File: src/rtl/vga_sync_monitor.sv
// VGA timing monitor: recovers h/v position from the syncs, checks line and frame
// lengths, locks after consecutive good frames and sums visible pixels per frame.
module vga_sync_monitor #(
    parameter int H_TOTAL     = 800,
    parameter int H_SYNC      = 96,
    parameter int H_BP        = 48,
    parameter int H_ACT       = 640,
    parameter int V_TOTAL     = 525,
    parameter int V_SYNC      = 2,
    parameter int V_BP        = 33,
    parameter int V_ACT       = 480,
    parameter int LOCK_FRAMES = 2
) (
    input  logic        clk,
    input  logic        reset,
    input  logic        pix_en,
    input  logic        hsync,
    input  logic        vsync,
    input  logic [2:0]  red,
    input  logic [2:0]  green,
    input  logic [1:0]  blue,
    output logic        locked,
    output logic        active,
    output logic [9:0]  pos_x,
    output logic [9:0]  pos_y,
    output logic [7:0]  pixel,
    output logic        frame_start,
    output logic [23:0] frame_sum,
    output logic [15:0] frame_count,
    output logic        err_hlen,
    output logic        err_vlen,
    output logic        err_sticky
);
    localparam int H_LO = H_SYNC + H_BP;
    localparam int H_HI = H_LO + H_ACT;
    localparam int V_LO = V_SYNC + V_BP;
    localparam int V_HI = V_LO + V_ACT;

    typedef enum logic [1:0] {SEARCH, TRACK, LOCKED} state_t;

    state_t      state;
    logic        hs_q, vs_q, vpend, hseen, vseen;
    logic [9:0]  hcnt, vcnt;
    logic [7:0]  good;
    logic [23:0] acc;

    logic        line_start, vfall, fstart, eh, ev, err, lock_n, act_n;
    logic [9:0]  hcnt_n, vcnt_n;
    logic [7:0]  pix_n;

    always_comb begin
        pix_n      = {red, green, blue};
        line_start = hs_q & ~hsync;
        vfall      = vs_q & ~vsync;
        // a vsync edge coincident with a line start opens the frame on that very line
        fstart     = line_start & (vpend | vfall);

        hcnt_n = hcnt;
        if (line_start)
            hcnt_n = '0;
        else if (hcnt != 10'd1023)
            hcnt_n = hcnt + 10'd1;

        vcnt_n = vcnt;
        if (fstart)
            vcnt_n = '0;
        else if (line_start && vcnt != 10'd1023)
            vcnt_n = vcnt + 10'd1;

        // hseen/vseen mask the partial line/frame that follows reset
        eh  = line_start & hseen & ((11'(hcnt) + 11'd1) != 11'(H_TOTAL));
        ev  = fstart & vseen & ((11'(vcnt) + 11'd1) != 11'(V_TOTAL));
        err = eh | ev;

        lock_n = !err && (state == LOCKED ||
                 (state == TRACK && fstart && (good + 8'd1) == 8'(LOCK_FRAMES)));
        act_n  = lock_n && hcnt_n >= 10'(H_LO) && hcnt_n < 10'(H_HI)
                        && vcnt_n >= 10'(V_LO) && vcnt_n < 10'(V_HI);
    end

    always_ff @(posedge clk) begin
        if (reset) begin
            state       <= SEARCH;
            hs_q        <= 1'b0;
            vs_q        <= 1'b0;
            vpend       <= 1'b0;
            hseen       <= 1'b0;
            vseen       <= 1'b0;
            hcnt        <= '0;
            vcnt        <= '0;
            good        <= '0;
            acc         <= '0;
            locked      <= 1'b0;
            active      <= 1'b0;
            pos_x       <= '0;
            pos_y       <= '0;
            pixel       <= '0;
            frame_start <= 1'b0;
            frame_sum   <= '0;
            frame_count <= '0;
            err_hlen    <= 1'b0;
            err_vlen    <= 1'b0;
            err_sticky  <= 1'b0;
        end else begin
            frame_start <= 1'b0;
            err_hlen    <= 1'b0;
            err_vlen    <= 1'b0;
            if (pix_en) begin
                hs_q        <= hsync;
                vs_q        <= vsync;
                hcnt        <= hcnt_n;
                vcnt        <= vcnt_n;
                pixel       <= pix_n;
                frame_start <= fstart;
                err_hlen    <= eh;
                err_vlen    <= ev;
                locked      <= lock_n;
                active      <= act_n;
                if (line_start)
                    hseen <= 1'b1;
                if (fstart) begin
                    vseen <= 1'b1;
                    vpend <= 1'b0;
                end else if (vfall) begin
                    vpend <= 1'b1;
                end
                if (act_n) begin
                    pos_x <= hcnt_n - 10'(H_LO);
                    pos_y <= vcnt_n - 10'(V_LO);
                end
                if (fstart) begin
                    frame_sum <= acc;
                    acc       <= act_n ? 24'(pix_n) : 24'd0;
                end else if (act_n) begin
                    acc <= acc + 24'(pix_n);
                end

                case (state)
                    SEARCH: if (fstart && !err) begin
                        state <= TRACK;
                        good  <= '0;
                    end
                    TRACK: begin
                        if (err)
                            state <= SEARCH;
                        else if (fstart) begin
                            good <= good + 8'd1;
                            if ((good + 8'd1) == 8'(LOCK_FRAMES))
                                state <= LOCKED;
                        end
                    end
                    LOCKED: begin
                        // an error on a frame-start sample drops lock and the frame goes uncounted
                        if (err) begin
                            state      <= SEARCH;
                            err_sticky <= 1'b1;
                        end else if (fstart) begin
                            frame_count <= frame_count + 16'd1;
                        end
                    end
                    default: state <= SEARCH;
                endcase
            end
        end
    end
endmodule

File: config.mk
export PLATFORM = ihp-sg13g2
export DESIGN_NAME = vga_sync_monitor
export DESIGN_NICKNAME = d
export VERILOG_FILES = /design/src/rtl/vga_sync_monitor.sv
export SDC_FILE = /design/constraint.sdc
export NUM_CORES = 1
export LEC_CHECK = 0
export BUFFER_PORTS_ARGS = -buffer_cell sg13g2_buf_2
export CORE_ASPECT_RATIO = 1.1
export CORE_MARGIN = 18
export CORE_UTILIZATION = 55
export DETAILED_ROUTE_END_ITERATION = 8
export GPL_ROUTABILITY_DRIVEN = 0
export PLACE_DENSITY = 0.85
export SYNTH_ARGS = -nofsm -noshare
export SYNTH_HDL_FRONTEND = slang
export SYNTH_SLANG_ARGS = --single-unit
File: constraint.sdc
create_clock -name clk -period 2.15 [get_ports clk]
set_input_delay 0.1075 -clock clk [delete_from_list [all_inputs] [get_ports clk]]
set_output_delay 0.1075 -clock clk [all_outputs]
set_load 0.05 [all_outputs]
File: ihp-sg13g2_excerpts/config.mk
# Some lines of ihp-sg13g2/config.mk
# A value set with ?= is a default, which the design's own settings replace.
export DONT_USE_CELLS += \
sg13g2_lgcp_1 \
sg13g2_sighold \
sg13g2_slgcp_1 \
sg13g2_dfrbp_2
export MIN_ROUTING_LAYER    ?= Metal2
export MAX_ROUTING_LAYER    ?= Metal5
File: ihp-sg13g2_excerpts/tech.lef
# Some lines of ihp-sg13g2/lef/sg13g2_tech.lef
LAYER Metal1
  TYPE ROUTING ;
  DIRECTION HORIZONTAL ;
  PITCH 0.42 ;
  WIDTH 0.16 ;
END Metal1
LAYER Metal2
  TYPE ROUTING ;
  DIRECTION VERTICAL ;
  PITCH 0.48 ;
  WIDTH 0.20 ;
END Metal2
LAYER Metal3
  TYPE ROUTING ;
  DIRECTION HORIZONTAL ;
  PITCH 0.42 ;
  WIDTH 0.20 ;
END Metal3
LAYER Metal4
  TYPE ROUTING ;
  DIRECTION VERTICAL ;
  PITCH 0.48 ;
  WIDTH 0.20 ;
END Metal4
LAYER Metal5
  TYPE ROUTING ;
  DIRECTION HORIZONTAL ;
  PITCH 0.42 ;
  WIDTH 0.20 ;
END Metal5
# Some lines of ihp-sg13g2/lef/sg13g2_stdcell.lef
SITE CoreSite
  CLASS CORE ;
  SIZE 0.48 BY 3.78 ;
END CoreSite
File: ihp-sg13g2_excerpts/setRC.tcl
# Some lines of ihp-sg13g2/setRC.tcl
# kohm/um and pF/um, for estimates until the routed wires are extracted.
set_layer_rc -layer Metal2 -resistance 2.53519E-03 -capacitance 1.69121E-04
set_layer_rc -layer Metal3 -resistance 1.54329E-03 -capacitance 1.82832E-04
set_layer_rc -layer Metal4 -resistance 6.31424E-04 -capacitance 1.66454E-04
set_layer_rc -layer Metal5 -resistance 6.84051E-04 -capacitance 8.57431E-05
set_wire_rc -signal -resistance 2.07259E-03 -capacitance 1.73072E-04
set_wire_rc -clock -resistance 2.48603E-03 -capacitance 1.44812E-04
File: ihp-sg13g2_excerpts/cells.lib
/* Excerpt of the cell library that the flow read, with its values unchanged. Cells: for some kinds
   of gate, the type with the most total area after synthesis of run 1. Some cells of the worst
   setup path after synthesis of run 1 are included. Delay tables are given for some arcs of that
   path. Of an arc's conditions, only those that set its delay on the path are kept. Everything else
   is left out. */
/* ihp-sg13g2/lib/sg13g2_stdcell_typ_1p20V_25C.lib */
library (sg13g2_stdcell_typ_1p20V_25C) {
  delay_model : table_lookup;
  capacitive_load_unit (1,pf);
  leakage_power_unit : "1pW";
  time_unit : "1ns";
  voltage_unit : "1V";
  input_threshold_pct_fall : 50;
  input_threshold_pct_rise : 50;
  nom_temperature : 25;
  nom_voltage : 1.2;
  output_threshold_pct_fall : 50;
  output_threshold_pct_rise : 50;
  slew_lower_threshold_pct_fall : 20;
  slew_lower_threshold_pct_rise : 20;
  slew_upper_threshold_pct_fall : 80;
  slew_upper_threshold_pct_rise : 80;
  operating_conditions (sg13g2_stdcell_typ_1p20V_25C) {
    process : 1;
    temperature : 25;
    voltage : 1.2;
  }
  lu_table_template (TIMING_DELAY_7x7ds1) {
    variable_1 : input_net_transition;
    variable_2 : total_output_net_capacitance;
  }
  cell (sg13g2_a21oi_1) {
    area : 9.072;
    cell_leakage_power : 114.477;
    pin (Y) {
      direction : "output";
      function : "!((A1*A2)+B1)";
      max_capacitance : 0.3;
    }
    pin (A1) {
      direction : "input";
      capacitance : 0.00301392;
    }
    pin (A2) {
      direction : "input";
      capacitance : 0.00304949;
    }
    pin (B1) {
      direction : "input";
      capacitance : 0.00287829;
    }
  }
  cell (sg13g2_a221oi_1) {
    area : 14.5152;
    pin (Y) {
      direction : "output";
      function : "!((A1*A2)+(B1*B2)+C1)";
      max_capacitance : 0.3;
      timing () {
        related_pin : "A2";
        timing_sense : negative_unate;
        timing_type : combinational;
        when : "(A1 * !B1 * !B2 * !C1)";
        cell_fall (TIMING_DELAY_7x7ds1) {
          index_1 ("0.0186, 0.0966, 0.174, 0.3294, 0.6408, 1.263, 2.5074");
          index_2 ("0.001, 0.0234, 0.039, 0.0648, 0.108, 0.18, 0.3");
          values ( \
            "0.0552026, 0.155315, 0.220844, 0.327872, 0.505909, 0.801355, 1.29329", \
            "0.0883934, 0.192661, 0.25844, 0.365528, 0.543579, 0.839288, 1.33081", \
            "0.112074, 0.226075, 0.293782, 0.401708, 0.579876, 0.87565, 1.36818", \
            "0.147756, 0.282244, 0.356759, 0.470356, 0.651347, 0.947513, 1.43954", \
            "0.198737, 0.371859, 0.460826, 0.589753, 0.785599, 1.09101, 1.58485", \
            "0.266986, 0.505638, 0.619567, 0.780686, 1.01003, 1.34929, 1.86871", \
            "0.356952, 0.690319, 0.850505, 1.06355, 1.35743, 1.76887, 2.35952" \
          );
        }
      }
    }
    pin (A1) {
      direction : "input";
      capacitance : 0.00296655;
    }
    pin (A2) {
      direction : "input";
      capacitance : 0.00300247;
    }
    pin (B1) {
      direction : "input";
      capacitance : 0.00292453;
    }
    pin (B2) {
      direction : "input";
      capacitance : 0.00302059;
    }
    pin (C1) {
      direction : "input";
      capacitance : 0.0028559;
    }
  }
  cell (sg13g2_buf_4) {
    area : 14.5152;
    pin (X) {
      direction : "output";
      function : "A";
      max_capacitance : 1.2;
      timing () {
        related_pin : "A";
        timing_sense : positive_unate;
        timing_type : combinational;
        cell_fall (TIMING_DELAY_7x7ds1) {
          index_1 ("0.0186, 0.0966, 0.174, 0.3294, 0.6408, 1.263, 2.5074");
          index_2 ("0.001, 0.0936, 0.156, 0.2592, 0.432, 0.72, 1.2");
          values ( \
            "0.0624446, 0.126646, 0.162059, 0.219971, 0.3164, 0.47678, 0.744084", \
            "0.0998451, 0.165055, 0.200625, 0.258456, 0.354944, 0.515315, 0.782426", \
            "0.124525, 0.191821, 0.227359, 0.285247, 0.381483, 0.541902, 0.809068", \
            "0.159644, 0.231784, 0.267445, 0.325087, 0.421314, 0.581694, 0.848629", \
            "0.206049, 0.287523, 0.324136, 0.381138, 0.476863, 0.636349, 0.903047", \
            "0.260422, 0.356317, 0.393672, 0.451581, 0.546171, 0.704788, 0.970741", \
            "0.316414, 0.433542, 0.476436, 0.536923, 0.632485, 0.792146, 1.05667" \
          );
        }
      }
    }
    pin (A) {
      direction : "input";
      capacitance : 0.00370215;
    }
  }
  cell (sg13g2_dfrbpq_1) {
    area : 48.9888;
    cell_leakage_power : 510.516;
    pin (Q) {
      direction : "output";
      function : "IQ";
      max_capacitance : 0.3;
    }
    pin (CLK) {
      direction : "input";
      capacitance : 0.00276968;
    }
    pin (D) {
      direction : "input";
      capacitance : 0.00141962;
    }
    pin (RESET_B) {
      direction : "input";
      capacitance : 0.00508666;
    }
    ff (IQ,IQN) {
      clear : "RESET_B'";
      clocked_on : "CLK";
      next_state : "D";
    }
  }
  cell (sg13g2_nand2_1) {
    area : 7.2576;
    cell_leakage_power : 81.2456;
    pin (Y) {
      direction : "output";
      function : "!(A*B)";
      max_capacitance : 0.3;
    }
    pin (A) {
      direction : "input";
      capacitance : 0.00288593;
    }
    pin (B) {
      direction : "input";
      capacitance : 0.00297812;
    }
  }
  cell (sg13g2_nor2_1) {
    area : 7.2576;
    cell_leakage_power : 82.9235;
    pin (Y) {
      direction : "output";
      function : "!(A+B)";
      max_capacitance : 0.3;
    }
    pin (A) {
      direction : "input";
      capacitance : 0.00304068;
    }
    pin (B) {
      direction : "input";
      capacitance : 0.00291906;
    }
  }
}
Word-level counts from Yosys, hierarchy flattened
Cells that the tools add are included.

Register bits after elaboration: 133. Input bits: 13. Output and inout port bits: 74. Word-level logic and storage cells: 104.

Add/subtract/negate cells: 9. Order comparisons: 4. Equality and inequality tests: 13. Multiplexer cells: 19. Bitwise operators: 13. Reduce and logical (&&, ||, !) cells: 25.

Operators by type and width (number): $mux W24 (2); $mux W10 (4); $mux W8 (4); $add A24 B8 Y24 (1); $add A10 B1 Y11 const B (2); $ne A11 B10 Y1 const B (2); $add A10 B1 Y10 const B (2); $lt A10 B10 Y1 const B (2); $ne A10 B10 Y1 const B (2); $add A16 B1 Y16 const B (1); $pmux W8 S2 (1); $ge A10 B6 Y1 const B (1); $ge A10 B8 Y1 const B (1); $mux W2 (5); $reduce_and A2 Y1 (5); $reduce_and A5 Y1 (2); $sub A10 B6 Y10 const B (1); $sub A10 B8 Y10 const B (1); $logic_and A1 B1 Y1 (9); $add A8 B1 Y8 const B (1); $eq A8 B2 Y1 const B (1); $ne A2 B2 Y1 const B (4); $and A1 B1 Y1 (7); $pmux W2 S3 (1); 14 further kinds (21).

Logic depth before layout (Yosys ltp)
Gate-level depths: netlist of run 1.

Word-level depth: 15. Gate-level depth with buffers: 13. Mapped depth without buffers: 8.

Worst setup path after synthesis of run 1
No wires, ideal clock.

Kind: register to register. Start: register vcnt[1]. End: register acc[23]. Library setup time: 0.122 ns. Arrival time: 1.729 ns. Data required time: 2.028 ns. Slack: 0.299 ns. Cell stages (with the launch flop): 13. Path buffers: 4. Period minus slack after synthesis: 1.851 ns. Path through: dfrbpq_1 buf_16 nand3_1 or4_1 buf_4 nand2b_2 a221oi_1 a221oi_1 buf_4 o21ai_1 buf_8 and4_1 mux2_1.

Longest elaborated chain between the ends: 12. Elaborated cells on any way between the ends: 19. Those cells by class: add/sub: 2; order compare: 2; eq/ne: 2; mux: 2; bitwise: 2; reduce/logical: 9.

RTL lines: start: declaration (RTL line 43) `logic [9:0] hcnt, vcnt;`; start signal: assignment (RTL line 112) `vcnt <= vcnt_n;`; parallel branches: the longest is 9 deep, another holds $add A10 B1 Y10; $logic_and A1 B1 Y1 * (RTL line 78) `&& vcnt_n >= 10'(V_LO) && vcnt_n < 10'(V_HI);`; $reduce_bool A2 Y1 (no source line) *; $reduce_and A2 Y1 (no source line) *; end signal: assignment (RTL line 133) `acc <= act_n ? 24'(pix_n) : 24'd0;`; end signal: assignment (RTL line 135) `acc <= acc + 24'(pix_n);`; end: declaration (RTL line 45) `logic [23:0] acc;`.

Every way passes the cells marked *. A chain may end at the register's enable or synchronous reset.

Worst setup path in the final report of run 1
Start: register vcnt[2]. End: register acc[23].

The elaborated chain is that of the path after synthesis.

The excerpt's cells in the synthesized netlist of run 1
Instances and area: dfrbpq_1 (number 133, area 6515.5 um^2); a21oi_1 (number 96, area 870.9 um^2); nand2_1 (number 113, area 820.1 um^2); nor2_1 (number 105, area 762.0 um^2); a221oi_1 (number 13, area 188.7 um^2); buf_4 (number 12, area 174.2 um^2); types not in the excerpt (29) (number 390, area 4161.9 um^2); total (number 862, area 13493.4 um^2).

Worst setup path after synthesis of run 1, arc by arc
No wires, ideal clock.

Kind: register to register. Clock arrival at the launching flip-flop: 0.0000 ns.

Arc by arc: dfrbpq_1 (timing arc CLK to Q, edges rise to rise, input slew 0.0000 ns, load capacitance 0.0173 pF, arc delay 0.1948 ns); buf_16 (timing arc A to X, edges rise to rise, input slew 0.0798 ns, load capacitance 0.0292 pF, arc delay 0.0912 ns); nand3_1 (timing arc B to Y, edges rise to fall, input slew 0.0241 ns, load capacitance 0.0134 pF, arc delay 0.1306 ns); or4_1 (timing arc C to X, edges fall to fall, input slew 0.1352 ns, load capacitance 0.0036 pF, arc delay 0.2125 ns); buf_4 (timing arc A to X, edges fall to fall, input slew 0.0447 ns, load capacitance 0.0154 pF, arc delay 0.0850 ns); nand2b_2 (timing arc A_N to Y, edges fall to fall, input slew 0.0277 ns, load capacitance 0.0166 pF, arc delay 0.1241 ns); a221oi_1 (timing arc A1 to Y, edges fall to rise, input slew 0.0702 ns, load capacitance 0.0030 pF, arc delay 0.1440 ns); a221oi_1 (timing arc A2 to Y, edges rise to fall, input slew 0.1102 ns, load capacitance 0.0036 pF, arc delay 0.1046 ns); buf_4 (timing arc A to X, edges fall to fall, input slew 0.0770 ns, load capacitance 0.0202 pF, arc delay 0.1039 ns); o21ai_1 (timing arc A2 to Y, edges fall to rise, input slew 0.0321 ns, load capacitance 0.0087 pF, arc delay 0.1183 ns); buf_8 (timing arc A to X, edges rise to rise, input slew 0.1225 ns, load capacitance 0.0412 pF, arc delay 0.1180 ns); and4_1 (timing arc B to X, edges rise to rise, input slew 0.0381 ns, load capacitance 0.0051 pF, arc delay 0.1502 ns); mux2_1 (timing arc S to X, edges rise to fall, input slew 0.0476 ns, load capacitance 0.0014 pF, arc delay 0.1523 ns).

Arrival time: 1.7294 ns. Data required time: 2.0282 ns. Slack: 0.2988 ns.

==> flow_metrics.tcl, run 1 <==
set metrics [dict create \
    drv_fanout 1 \
    num_antenna_cells 0 \
    post_dp_cell_area_um2 15000 \
    final_common_cell "tiehi" \
    total_leakage_power_nw 557 \
    rsz0062_at_grt "true" \
    numCtsBuffers 49 \
    drv_slew 0 \
    worstHoldPathType "in2reg" \
    final_nets 1170 \
    endpoint_kind "flop" \
    cp_max_fo 8 \
    worstMarginPinSlew_ns 0.327 \
    track_usage 0.0943 \
    violations "fanout limit" \
    ys_ff_latch 133 \
    p_per_area_nw_per_um2 396 \
    h-tree-depth 5 \
    fin_crit_sh 0.953 \
    rrSetupSlack_ns 0.10 \
    synth_cells 862 \
    root_buffer "buf_8" \
    drtAntennaViolNets 0 \
    synth.yosys.seq_area_share 0.483 \
    nFillCells 1179 \
    num_vias 6663 \
    crit_type "reg2reg" \
    synthToLayoutAreaGrowth_pct 24.6 \
    synth.distinct_cells 35 \
    crit_chain "and3_1, nand4_1, nand3_1, nand4_1, or4_1, o21ai_1, buf_4, buf_1, and4_1, mux2_1" \
    clk_latency_ns 0.37 \
    routed_wl_um 25800 \
    detail_route.iter0.violations 359 \
    hold_viol 0 \
    core_um2 24200 \
    grt_pass1_vias 6509 \
    drtPass1Iterations 5 \
    relSlewSlack 0.869 \
    taps 0 \
    avgSynthCellArea_um2 15.7 \
    clk_pin_slew_ns 0.03 \
    drv_cap 0 \
    layout_common_cells "tiehi (133), dfrbpq_1 (131), nand2_1 (113)" \
    cp-start-kind "flop" \
    cts_buffer_depth 3 \
    setup_viol 0 \
    crit_family "simple AND/OR/NAND/NOR gates" \
    crit_arrival_ns 2.30 \
    dpl.hpwl_um 19300 \
    fin_skew_ns 0.00750 \
    drc_errors 0 \
    start_util 0.558 \
    grt_pass1_wl_um 41000 \
    syn_area_um2 13500 \
    grt_overflow 0 \
    crit_path_max_incr_delay_ns 0.29 \
    fp.dieW_um 185 \
    cpMostUsedCell "nand4_1" \
    rows 43 \
    yosys_warnings 1 \
    multi_input_area_um2 6020 \
    seq_area_um2 6520 \
    cts_num_sinks 133 \
    cp_slowest_cell "or4_1" \
    critPathBufInv 2 \
    status "finished, violations left" \
    cts_tree "done" \
    fin_area_um2 16800 \
    routedWlPerCell_um 22.2 \
    io_pins 87 \
    viasPerCell 5.74 \
    period_minus_slack_ns 2.05 \
    worstPathRequired_ns 2.40 \
    die_area_um2 37100 \
    grt_antenna_before_repair 0 \
    drive_gt1_frac 0.131 \
    die_y_um 200 \
    numPortBuffers 86 \
    fmax_ghz 0.488 \
    peakVddDrop_mv 9.10 \
    grt_max_degree 17 \
    power_mw 6.66 \
]
-- synth_stat cells (all sizes together) --
cell type | count | area, um2
a21o | 7 | 88.9
a21oi | 97 | 885
a221oi | 13 | 189
a22oi | 8 | 86.8
and2 | 34 | 308
and3 | 11 | 140
and4 | 6 | 87.1
buf | 75 | 835
dfrbpq | 133 | 6520
inv | 27 | 147
mux2 | 23 | 417
nand2 | 113 | 820
nand2b | 10 | 96.2
nand3 | 33 | 299
nand3b | 5 | 63.5
nand4 | 18 | 196
nor2 | 105 | 762
nor2b | 19 | 172
nor3 | 39 | 354
nor4 | 7 | 98.0
o21ai | 33 | 299
or2 | 4 | 38.1
or3 | 4 | 50.8
or4 | 5 | 72.6
tiehi | 1 | 7.26
xnor2 | 19 | 276
xor2 | 13 | 189
-- metrics by stage --
stage                     hold slack, ns  cells  TNS (ns)  utilization  setup WS, ns
after floorplan                    0.217    994         0            -         0.299
after global placement             0.275   1083         0        0.620         0.101
after detailed placement           0.284   1083         0        0.620        0.0491
after CTS                         0.0147   1147         0        0.690        0.0160
after global routing              0.0201   1160    -0.136        0.695       -0.0439
final                             0.0301   1160         0        0.695         0.101
-- metal layers --
metal   vias up  share of wire  wire length (um)  GRT usage
Metal5        -        0.00047                12          0
Metal4        5          0.043              1110    0.00243
Metal3      208           0.40             10300      0.135
Metal2     2956           0.56             14400      0.253
Metal1     3494              -                 -          -
-- final timing paths --
| check | startpoint | to | cells after the start |
|---|---|---|---|
| worst max-delay path | vcnt[2] | acc[23] | 10 |
| worst max register to register | vcnt[2] | acc[23] | 10 |
| worst min-delay path | reset | frame_count[15] | 3 |
| worst min register to register | hseen | hseen | 2 |
-- area by class of cell --
| class | count | area share |
|---|---|---|
| clock inverter | 5 | 0.00162 |
| timing repair buffer | 187 | 0.0975 |
| clock buffer | 49 | 0.0894 |
| inverter | 27 | 0.00874 |
| sequential | 133 | 0.388 |
| tie | 133 | 0.0574 |
| multi-input combinational | 626 | 0.358 |
-- state kept, by name, summed over array words and instances (netlist names), 8 cells and up --
name / count
acc: 24
frame_sum: 24
frame_count: 16
hcnt: 10
pos_x: 10
pos_y: 10
vcnt: 10
good: 8
pixel: 8
-- report_power, final --
group / total (mW) / internal, mW / switching (mW)
clock network: 3.11 / 2.21 / 0.903
logic: 0.170 / 0.0490 / 0.121
registers: 3.38 / 3.37 / 0.00750
-- worst reg2reg max path, stage delays in order (launching register included) --
cell and delay, ns:
dfrbpq_1 0.27, and3_1 0.18, nand4_1 0.19, nand3_1 0.11, nand4_1 0.19, or4_1 0.29, o21ai_1 0.14, buf_4 0.14
buf_1 0.10, and4_1 0.17, mux2_1 0.16
-- what timing repair did --
item,4_1_cts,5_1_grt
hold buffers,10,0
hold endpoints to repair,11,0
resized for setup,0,7
setup endpoints to repair,0,35
setup buffers,0,13
-- kinds of logic (layout without fill, tap and decap cells) --
family                 Yosys count  count (layout)  synth area share
other                            1             133          0.000538
multiplexers                    23              23            0.0309
buffers and inverters          102             268            0.0727
AND/OR/NAND/NOR                413             413             0.264
XOR/XNOR                        32              32            0.0344
flip-flops                     133             133             0.483
AO/OA/AOI/OAI                  158             158             0.115
No activity file was read; power rests on OpenSTA's default activity.
==> inputs of run 2 (changes only) <==
--- a/config.mk
+++ b/config.mk
@@ -6,7 +6,7 @@
 export NUM_CORES = 1
 export LEC_CHECK = 0
 export BUFFER_PORTS_ARGS = -buffer_cell sg13g2_buf_2
-export CORE_ASPECT_RATIO = 1.1
+export CORE_ASPECT_RATIO = 0.8
 export CORE_MARGIN = 18
 export CORE_UTILIZATION = 55
 export DETAILED_ROUTE_END_ITERATION = 8
==> run 2 against run 1 <==
The flow still finishes with violations (fanout limit). First-iteration DRC count rose by 13%. Core utilization increased by 1.1 points. Die area increased by 0.15%. Sequential power is essentially flat. Routed wire length grew 6.4%. Non-clock buffer count shrank 5. Global-route usage rose by 0.51 points. Register-to-register slack gained 0.03 ns. Worst setup slack better by 0.021 ns.
==> flow_metrics.tcl, run 2 (synthesis gave the netlist of run 1 again) <==
set metrics [dict create \
    status "finished, violations left" \
    violations "fanout limit" \
    grt_pass1_vias 6703 \
    grt_antenna_before_repair 0 \
    die_area_um2 37200 \
    r2r_cells 10 \
    endpoint_kind "flop" \
    final_common_cell "tiehi" \
    nFillCells 1084 \
    tns_ns 0 \
    die_y_um 176 \
    drtAntennaViolNets 0 \
    worstPathRequired_ns 2.40 \
    core_um2 23800 \
    period_minus_slack_ns 2.03 \
    layout_common_cells "tiehi (133), dfrbpq_1 (129), nand2_1 (112)" \
    cts_num_sinks 133 \
    worstMarginPinSlew_ns 0.334 \
    grt_overflow 0 \
    fp.dieW_um 211 \
    detail_route.iter0.violations 404 \
    hold_viol 0 \
    final_util 0.707 \
    worstHoldPathType "reg2reg" \
    num_vias 6670 \
    root_buffer "buf_8" \
    fin_crit_sh 0.943 \
    cp_max_fo 8 \
    drtPass1Iterations 4 \
    cts_buffer_depth 3 \
    min_from "pos_y[9]" \
    metal3WireLength_um 12200 \
    drv_fanout 1 \
    final_nets 1165 \
    drv_cap 0 \
    place_inst 1081 \
    cp-start-kind "input pin" \
    dr_wl_metal4_um 1070 \
    num_antenna_cells 0 \
    finalNonFillerCells 1155 \
    start_util 0.568 \
    fmax_ghz 0.493 \
    metal2Wirelength_um 14200 \
    worst_slack_ns 0.122 \
    drv_slew 0 \
    cp-startpoint "hsync" \
    reg2reg_from "hcnt[0]" \
    total_leakage_power_nw 545 \
    grt_pass1_wl_um 43500 \
    cts_tree "done" \
    power_mw 6.67 \
    dpl.hpwl_um 20100 \
    drc_errors 0 \
    h-tree-depth 5 \
    clk_pin_slew_ns 0.02 \
    setup_viol 0 \
    whs_path_depth 1 \
    track_usage 0.0994 \
    rrSetupSlack_ns 0.13 \
    reg_top3 "acc (24), frame_sum (24), frame_count (16)" \
    p_per_area_nw_per_um2 397 \
    numCtsBuffers 49 \
    rows 36 \
    drive_gt1_frac 0.132 \
    viasPerCell 5.77 \
    taps 0 \
    numPortBuffers 86 \
    synthToLayoutAreaGrowth_pct 24.5 \
    peakVddDrop_mv 8.05 \
    routed_wl_um 27400 \
    dp_slack_ns 0.0818 \
    grt_max_degree 17 \
    relSlewSlack 0.867 \
    crit_arrival_ns 2.28 \
    clk_latency_ns 0.37 \
    fin_skew_ns 0.00751 \
    io_pins 87 \
    crit_type "in2reg" \
    routedWlPerCell_um 23.8 \
]
[run 2: cell count changes in the layout (fill, tap and decap cells not counted), sizes merged]
cell | before | now
dlygate4sd3 | 10 | 12
buf | 226 | 219
[run 2: power by group]
group	switching [mW]	internal (mW)
registers	0.00748	3.37
logic	0.125	0.0515
clock network	0.904	2.21
total	1.04	5.63
[run 2: worst max-delay path, stage by stage]
cell,delay (ns)
dlygate4sd3_1,0.37
buf_2,0.09
nand2b_1,0.20
or4_1,0.28
nand2b_2,0.16
a221oi_1,0.16
a221oi_1,0.17
o21ai_1,0.17
buf_8,0.12
buf_1,0.13
nand4_1,0.15
mux2_1,0.16
[run 2: stage by stage]
stage	area [um2]	hold WS (ns)
5_1_grt	16800	0.270
3_3_place_gp	15000	0.271
3_5_place_dp	15000	0.282
2_1_floorplan	14500	0.217
4_1_cts	16700	0.267
6_report	16800	0.284
[run 2: routing by layer]
| metal | vias to the layer above | part of all wire | GRT usage |
|---|---|---|---|
| Metal1 | 3483 | - | - |
| Metal2 | 2970 | 0.52 | 0.250 |
| Metal3 | 211 | 0.44 | 0.159 |
| Metal4 | 6 | 0.039 | 0 |
| Metal5 | - | 0.00073 | 0 |
[run 2: path summary, 6_finish.rpt]
kind	endpoint
worst max-delay path	acc[11]
worst min-delay path	pos_y[9]
worst max register to register	acc[11]
worst min register to register	pos_y[9]
[run 2: area by class of cell]
cell class / instances / area, um2 / share of cell area
clock buffers: 49 / 1500 / 0.0895
clock inverters: 5 / 27.2 / 0.00162
inverters: 27 / 147 / 0.00875
multi-input cells: 626 / 6020 / 0.358
flip-flops and latches: 133 / 6520 / 0.388
tie cells: 133 / 965 / 0.0575
repair buffers: 182 / 1610 / 0.0959
[run 2: repair_timing]
| action | 4_1_cts | 5_1_grt |
|---|---|---|
| hold buffers | 12 | 0 |
| hold endpoints to repair | 12 | 0 |
| setup endpoints to repair | 0 | 34 |
| setup buffers | 0 | 8 |
| resized for setup | 0 | 10 |
==> inputs of run 3 (changes only) <==
--- a/config.mk
+++ b/config.mk
@@ -8,10 +8,10 @@
 export BUFFER_PORTS_ARGS = -buffer_cell sg13g2_buf_2
 export CORE_ASPECT_RATIO = 0.8
 export CORE_MARGIN = 18
-export CORE_UTILIZATION = 55
+export CORE_UTILIZATION = 53
 export DETAILED_ROUTE_END_ITERATION = 8
 export GPL_ROUTABILITY_DRIVEN = 0
-export PLACE_DENSITY = 0.85
+export PLACE_DENSITY = 0.86
 export SYNTH_ARGS = -nofsm -noshare
 export SYNTH_HDL_FRONTEND = slang
 export SYNTH_SLANG_ARGS = --single-unit
==> constraint.sdc (replaced) <==
create_clock -name clk -period 1.7 [get_ports clk]
set_input_delay 0.085 -clock clk [delete_from_list [all_inputs] [get_ports clk]]
set_output_delay 0.085 -clock clk [all_outputs]
set_load 0.05 [all_outputs]
==> run 3 against run 2 <==
The run ends with fanout limit, setup timing unresolved. Non-clock buffer count up 121. Clock skew up 0.00077 ns. Clock power increased by 28%. Worst hold slack got worse by 0.21 ns. Die area grew 3.1%. Largest power group unchanged.
==> flow_metrics.tcl, run 3 (synthesis gave the netlist of run 1 again) <==
set metrics [dict create \
    endpoint_kind "flop" \
    clk_latency_ns 0.37 \
    num_antenna_cells 0 \
    total_leakage_power_nw 550 \
    final_common_cell "buf_1" \
    grt_pass1_vias 7101 \
    layout_common_cells "buf_1 (159), tiehi (133), dfrbpq_1 (129)" \
    cp-start-kind "flop" \
    fmax_ghz 0.515 \
    reg2reg_from "vcnt[0]" \
    fin_area_um2 18200 \
    synthToLayoutAreaGrowth_pct 35.0 \
    finalNonFillerCells 1276 \
    track_usage 0.0999 \
    cts_tree "done" \
    h-tree-depth 5 \
    numPortBuffers 86 \
    grt_pass1_wl_um 45000 \
    crit_chain "buf_1, nor4_2, nand4_1, buf_1, a22oi_1, and4_1, nand3_1, buf_2, nor4_2, nand3_1, mux2_1" \
    detail_route.iter0.violations 457 \
    reg_top3 "acc (24), frame_sum (24), frame_count (16)" \
    post_dp_cell_area_um2 15700 \
    rsz0062_at_grt "true" \
    drc_errors 0 \
    routedWlPerCell_um 23.4 \
    violations "fanout limit, setup timing" \
    seq_area_um2 6520 \
    worstPathRequired_ns 1.95 \
    final_nets 1286 \
    nFillCells 1085 \
    io_pins 87 \
    r2r-end "frame_count[15]" \
    worst_slack_ns -0.242 \
    routed_wl_um 29900 \
    crit_arrival_ns 2.19 \
    num_vias 7311 \
    fin_skew_ns 0.00827 \
    crit_family "simple AND/OR/NAND/NOR gates" \
    start_util 0.542 \
    critPathBufInv 3 \
    drtAntennaViolNets 0 \
    drv_fanout 1 \
    rrSetupSlack_ns -0.24 \
    clk_pin_slew_ns 0.03 \
    power_mw 8.49 \
    crit_path_max_incr_delay_ns 0.23 \
    cp-startpoint "vcnt[0]" \
    cts_buffer_depth 3 \
    die_y_um 179 \
    crit_end "frame_count[15]" \
    dr_wl_metal4_um 1730 \
    hold_slack_ns 0.0717 \
    setup_viol 58 \
    status "finished, violations left" \
    grt_antenna_before_repair 0 \
    peakVddDrop_mv 7.60 \
    multi_input_area_um2 6210 \
    dpl.hpwl_um 20500 \
    core_um2 24900 \
    p_per_area_nw_per_um2 466 \
    drive_gt1_frac 0.182 \
    numCtsBuffers 49 \
    rows 37 \
    worstMarginPinSlew_ns 0.317 \
    drv_cap 0 \
    path_depth 11 \
    grt_overflow 0 \
    cp_slowest_cell "and4_1" \
    root_buffer "buf_8" \
    drtPass1Iterations 5 \
    worstHoldPathType "in2reg" \
    crit_type "reg2reg" \
    metal2Wirelength_um 15700 \
    hold_viol 0 \
    drv_slew 0 \
    dp_slack_ns -0.194 \
    relSlewSlack 0.874 \
    cts_num_sinks 133 \
    die_area_um2 38300 \
    tns_ns -8.66 \
    metal3WireLength_um 12400 \
    viasPerCell 5.73 \
    period_minus_slack_ns 1.94 \
    grt_max_degree 17 \
    place_inst 1167 \
    fp.dieW_um 214 \
    taps 0 \
    final_util 0.732 \
    cp_max_fo 3 \
    fin_crit_sh 1.14 \
    r2r_cells 11 \
]
run 3: cell types whose count changed in the layout (fill, tap and decap cells not counted), sizes merged:
cell	change
dlygate4sd3	-1
buf	+122
run 3: what timing repair did:
item,in CTS,in global routing
setup buffers,23,24
pin swaps,17,42
setup endpoints to repair,60,68
gates resized for setup,17,75
hold buffers,11,0
endpoints found under the hold margin,15,0
run 3: cell type report:
cell class	instances	share of cell area
clock buffer	49	0.0826
multi-input combinational	626	0.341
inverter	27	0.00807
clock inverter	5	0.00149
tie	133	0.0530
timing repair buffer	303	0.156
sequential	133	0.358
run 3: how the worst min path moves through the flow:
| stage | from | end | slack (ns) | cells after the start |
|---|---|---|---|---|
| after global placement | pos_y[9] | pos_y[9] | 0.27 | 1 |
| after global routing | pix_en | locked | 0.07 | 4 |
| after floorplan | hsync | hs_q | 0.19 | 2 |
| after CTS | pix_en | locked | 0.05 | 4 |
| final | pix_en | locked | 0.07 | 4 |
| after detailed placement | vsync | vs_q | 0.28 | 3 |
run 3: tightest hold or removal path, stage by stage:
cell and delay [ns]:
buf_2 0.08, nand4_1 0.08, buf_1 0.09, a21oi_1 0.06
run 3: where the power goes:
group | internal, mW | switching [mW]
sequential | 4.26 | 0.00666
combinational | 0.0724 | 0.169
clock | 2.79 | 1.18
run 3: routing by layer:
layer	share of wire	track usage
Metal5	0.000067	0
Metal2	0.53	0.254
Metal4	0.058	0.00234
Metal3	0.42	0.155
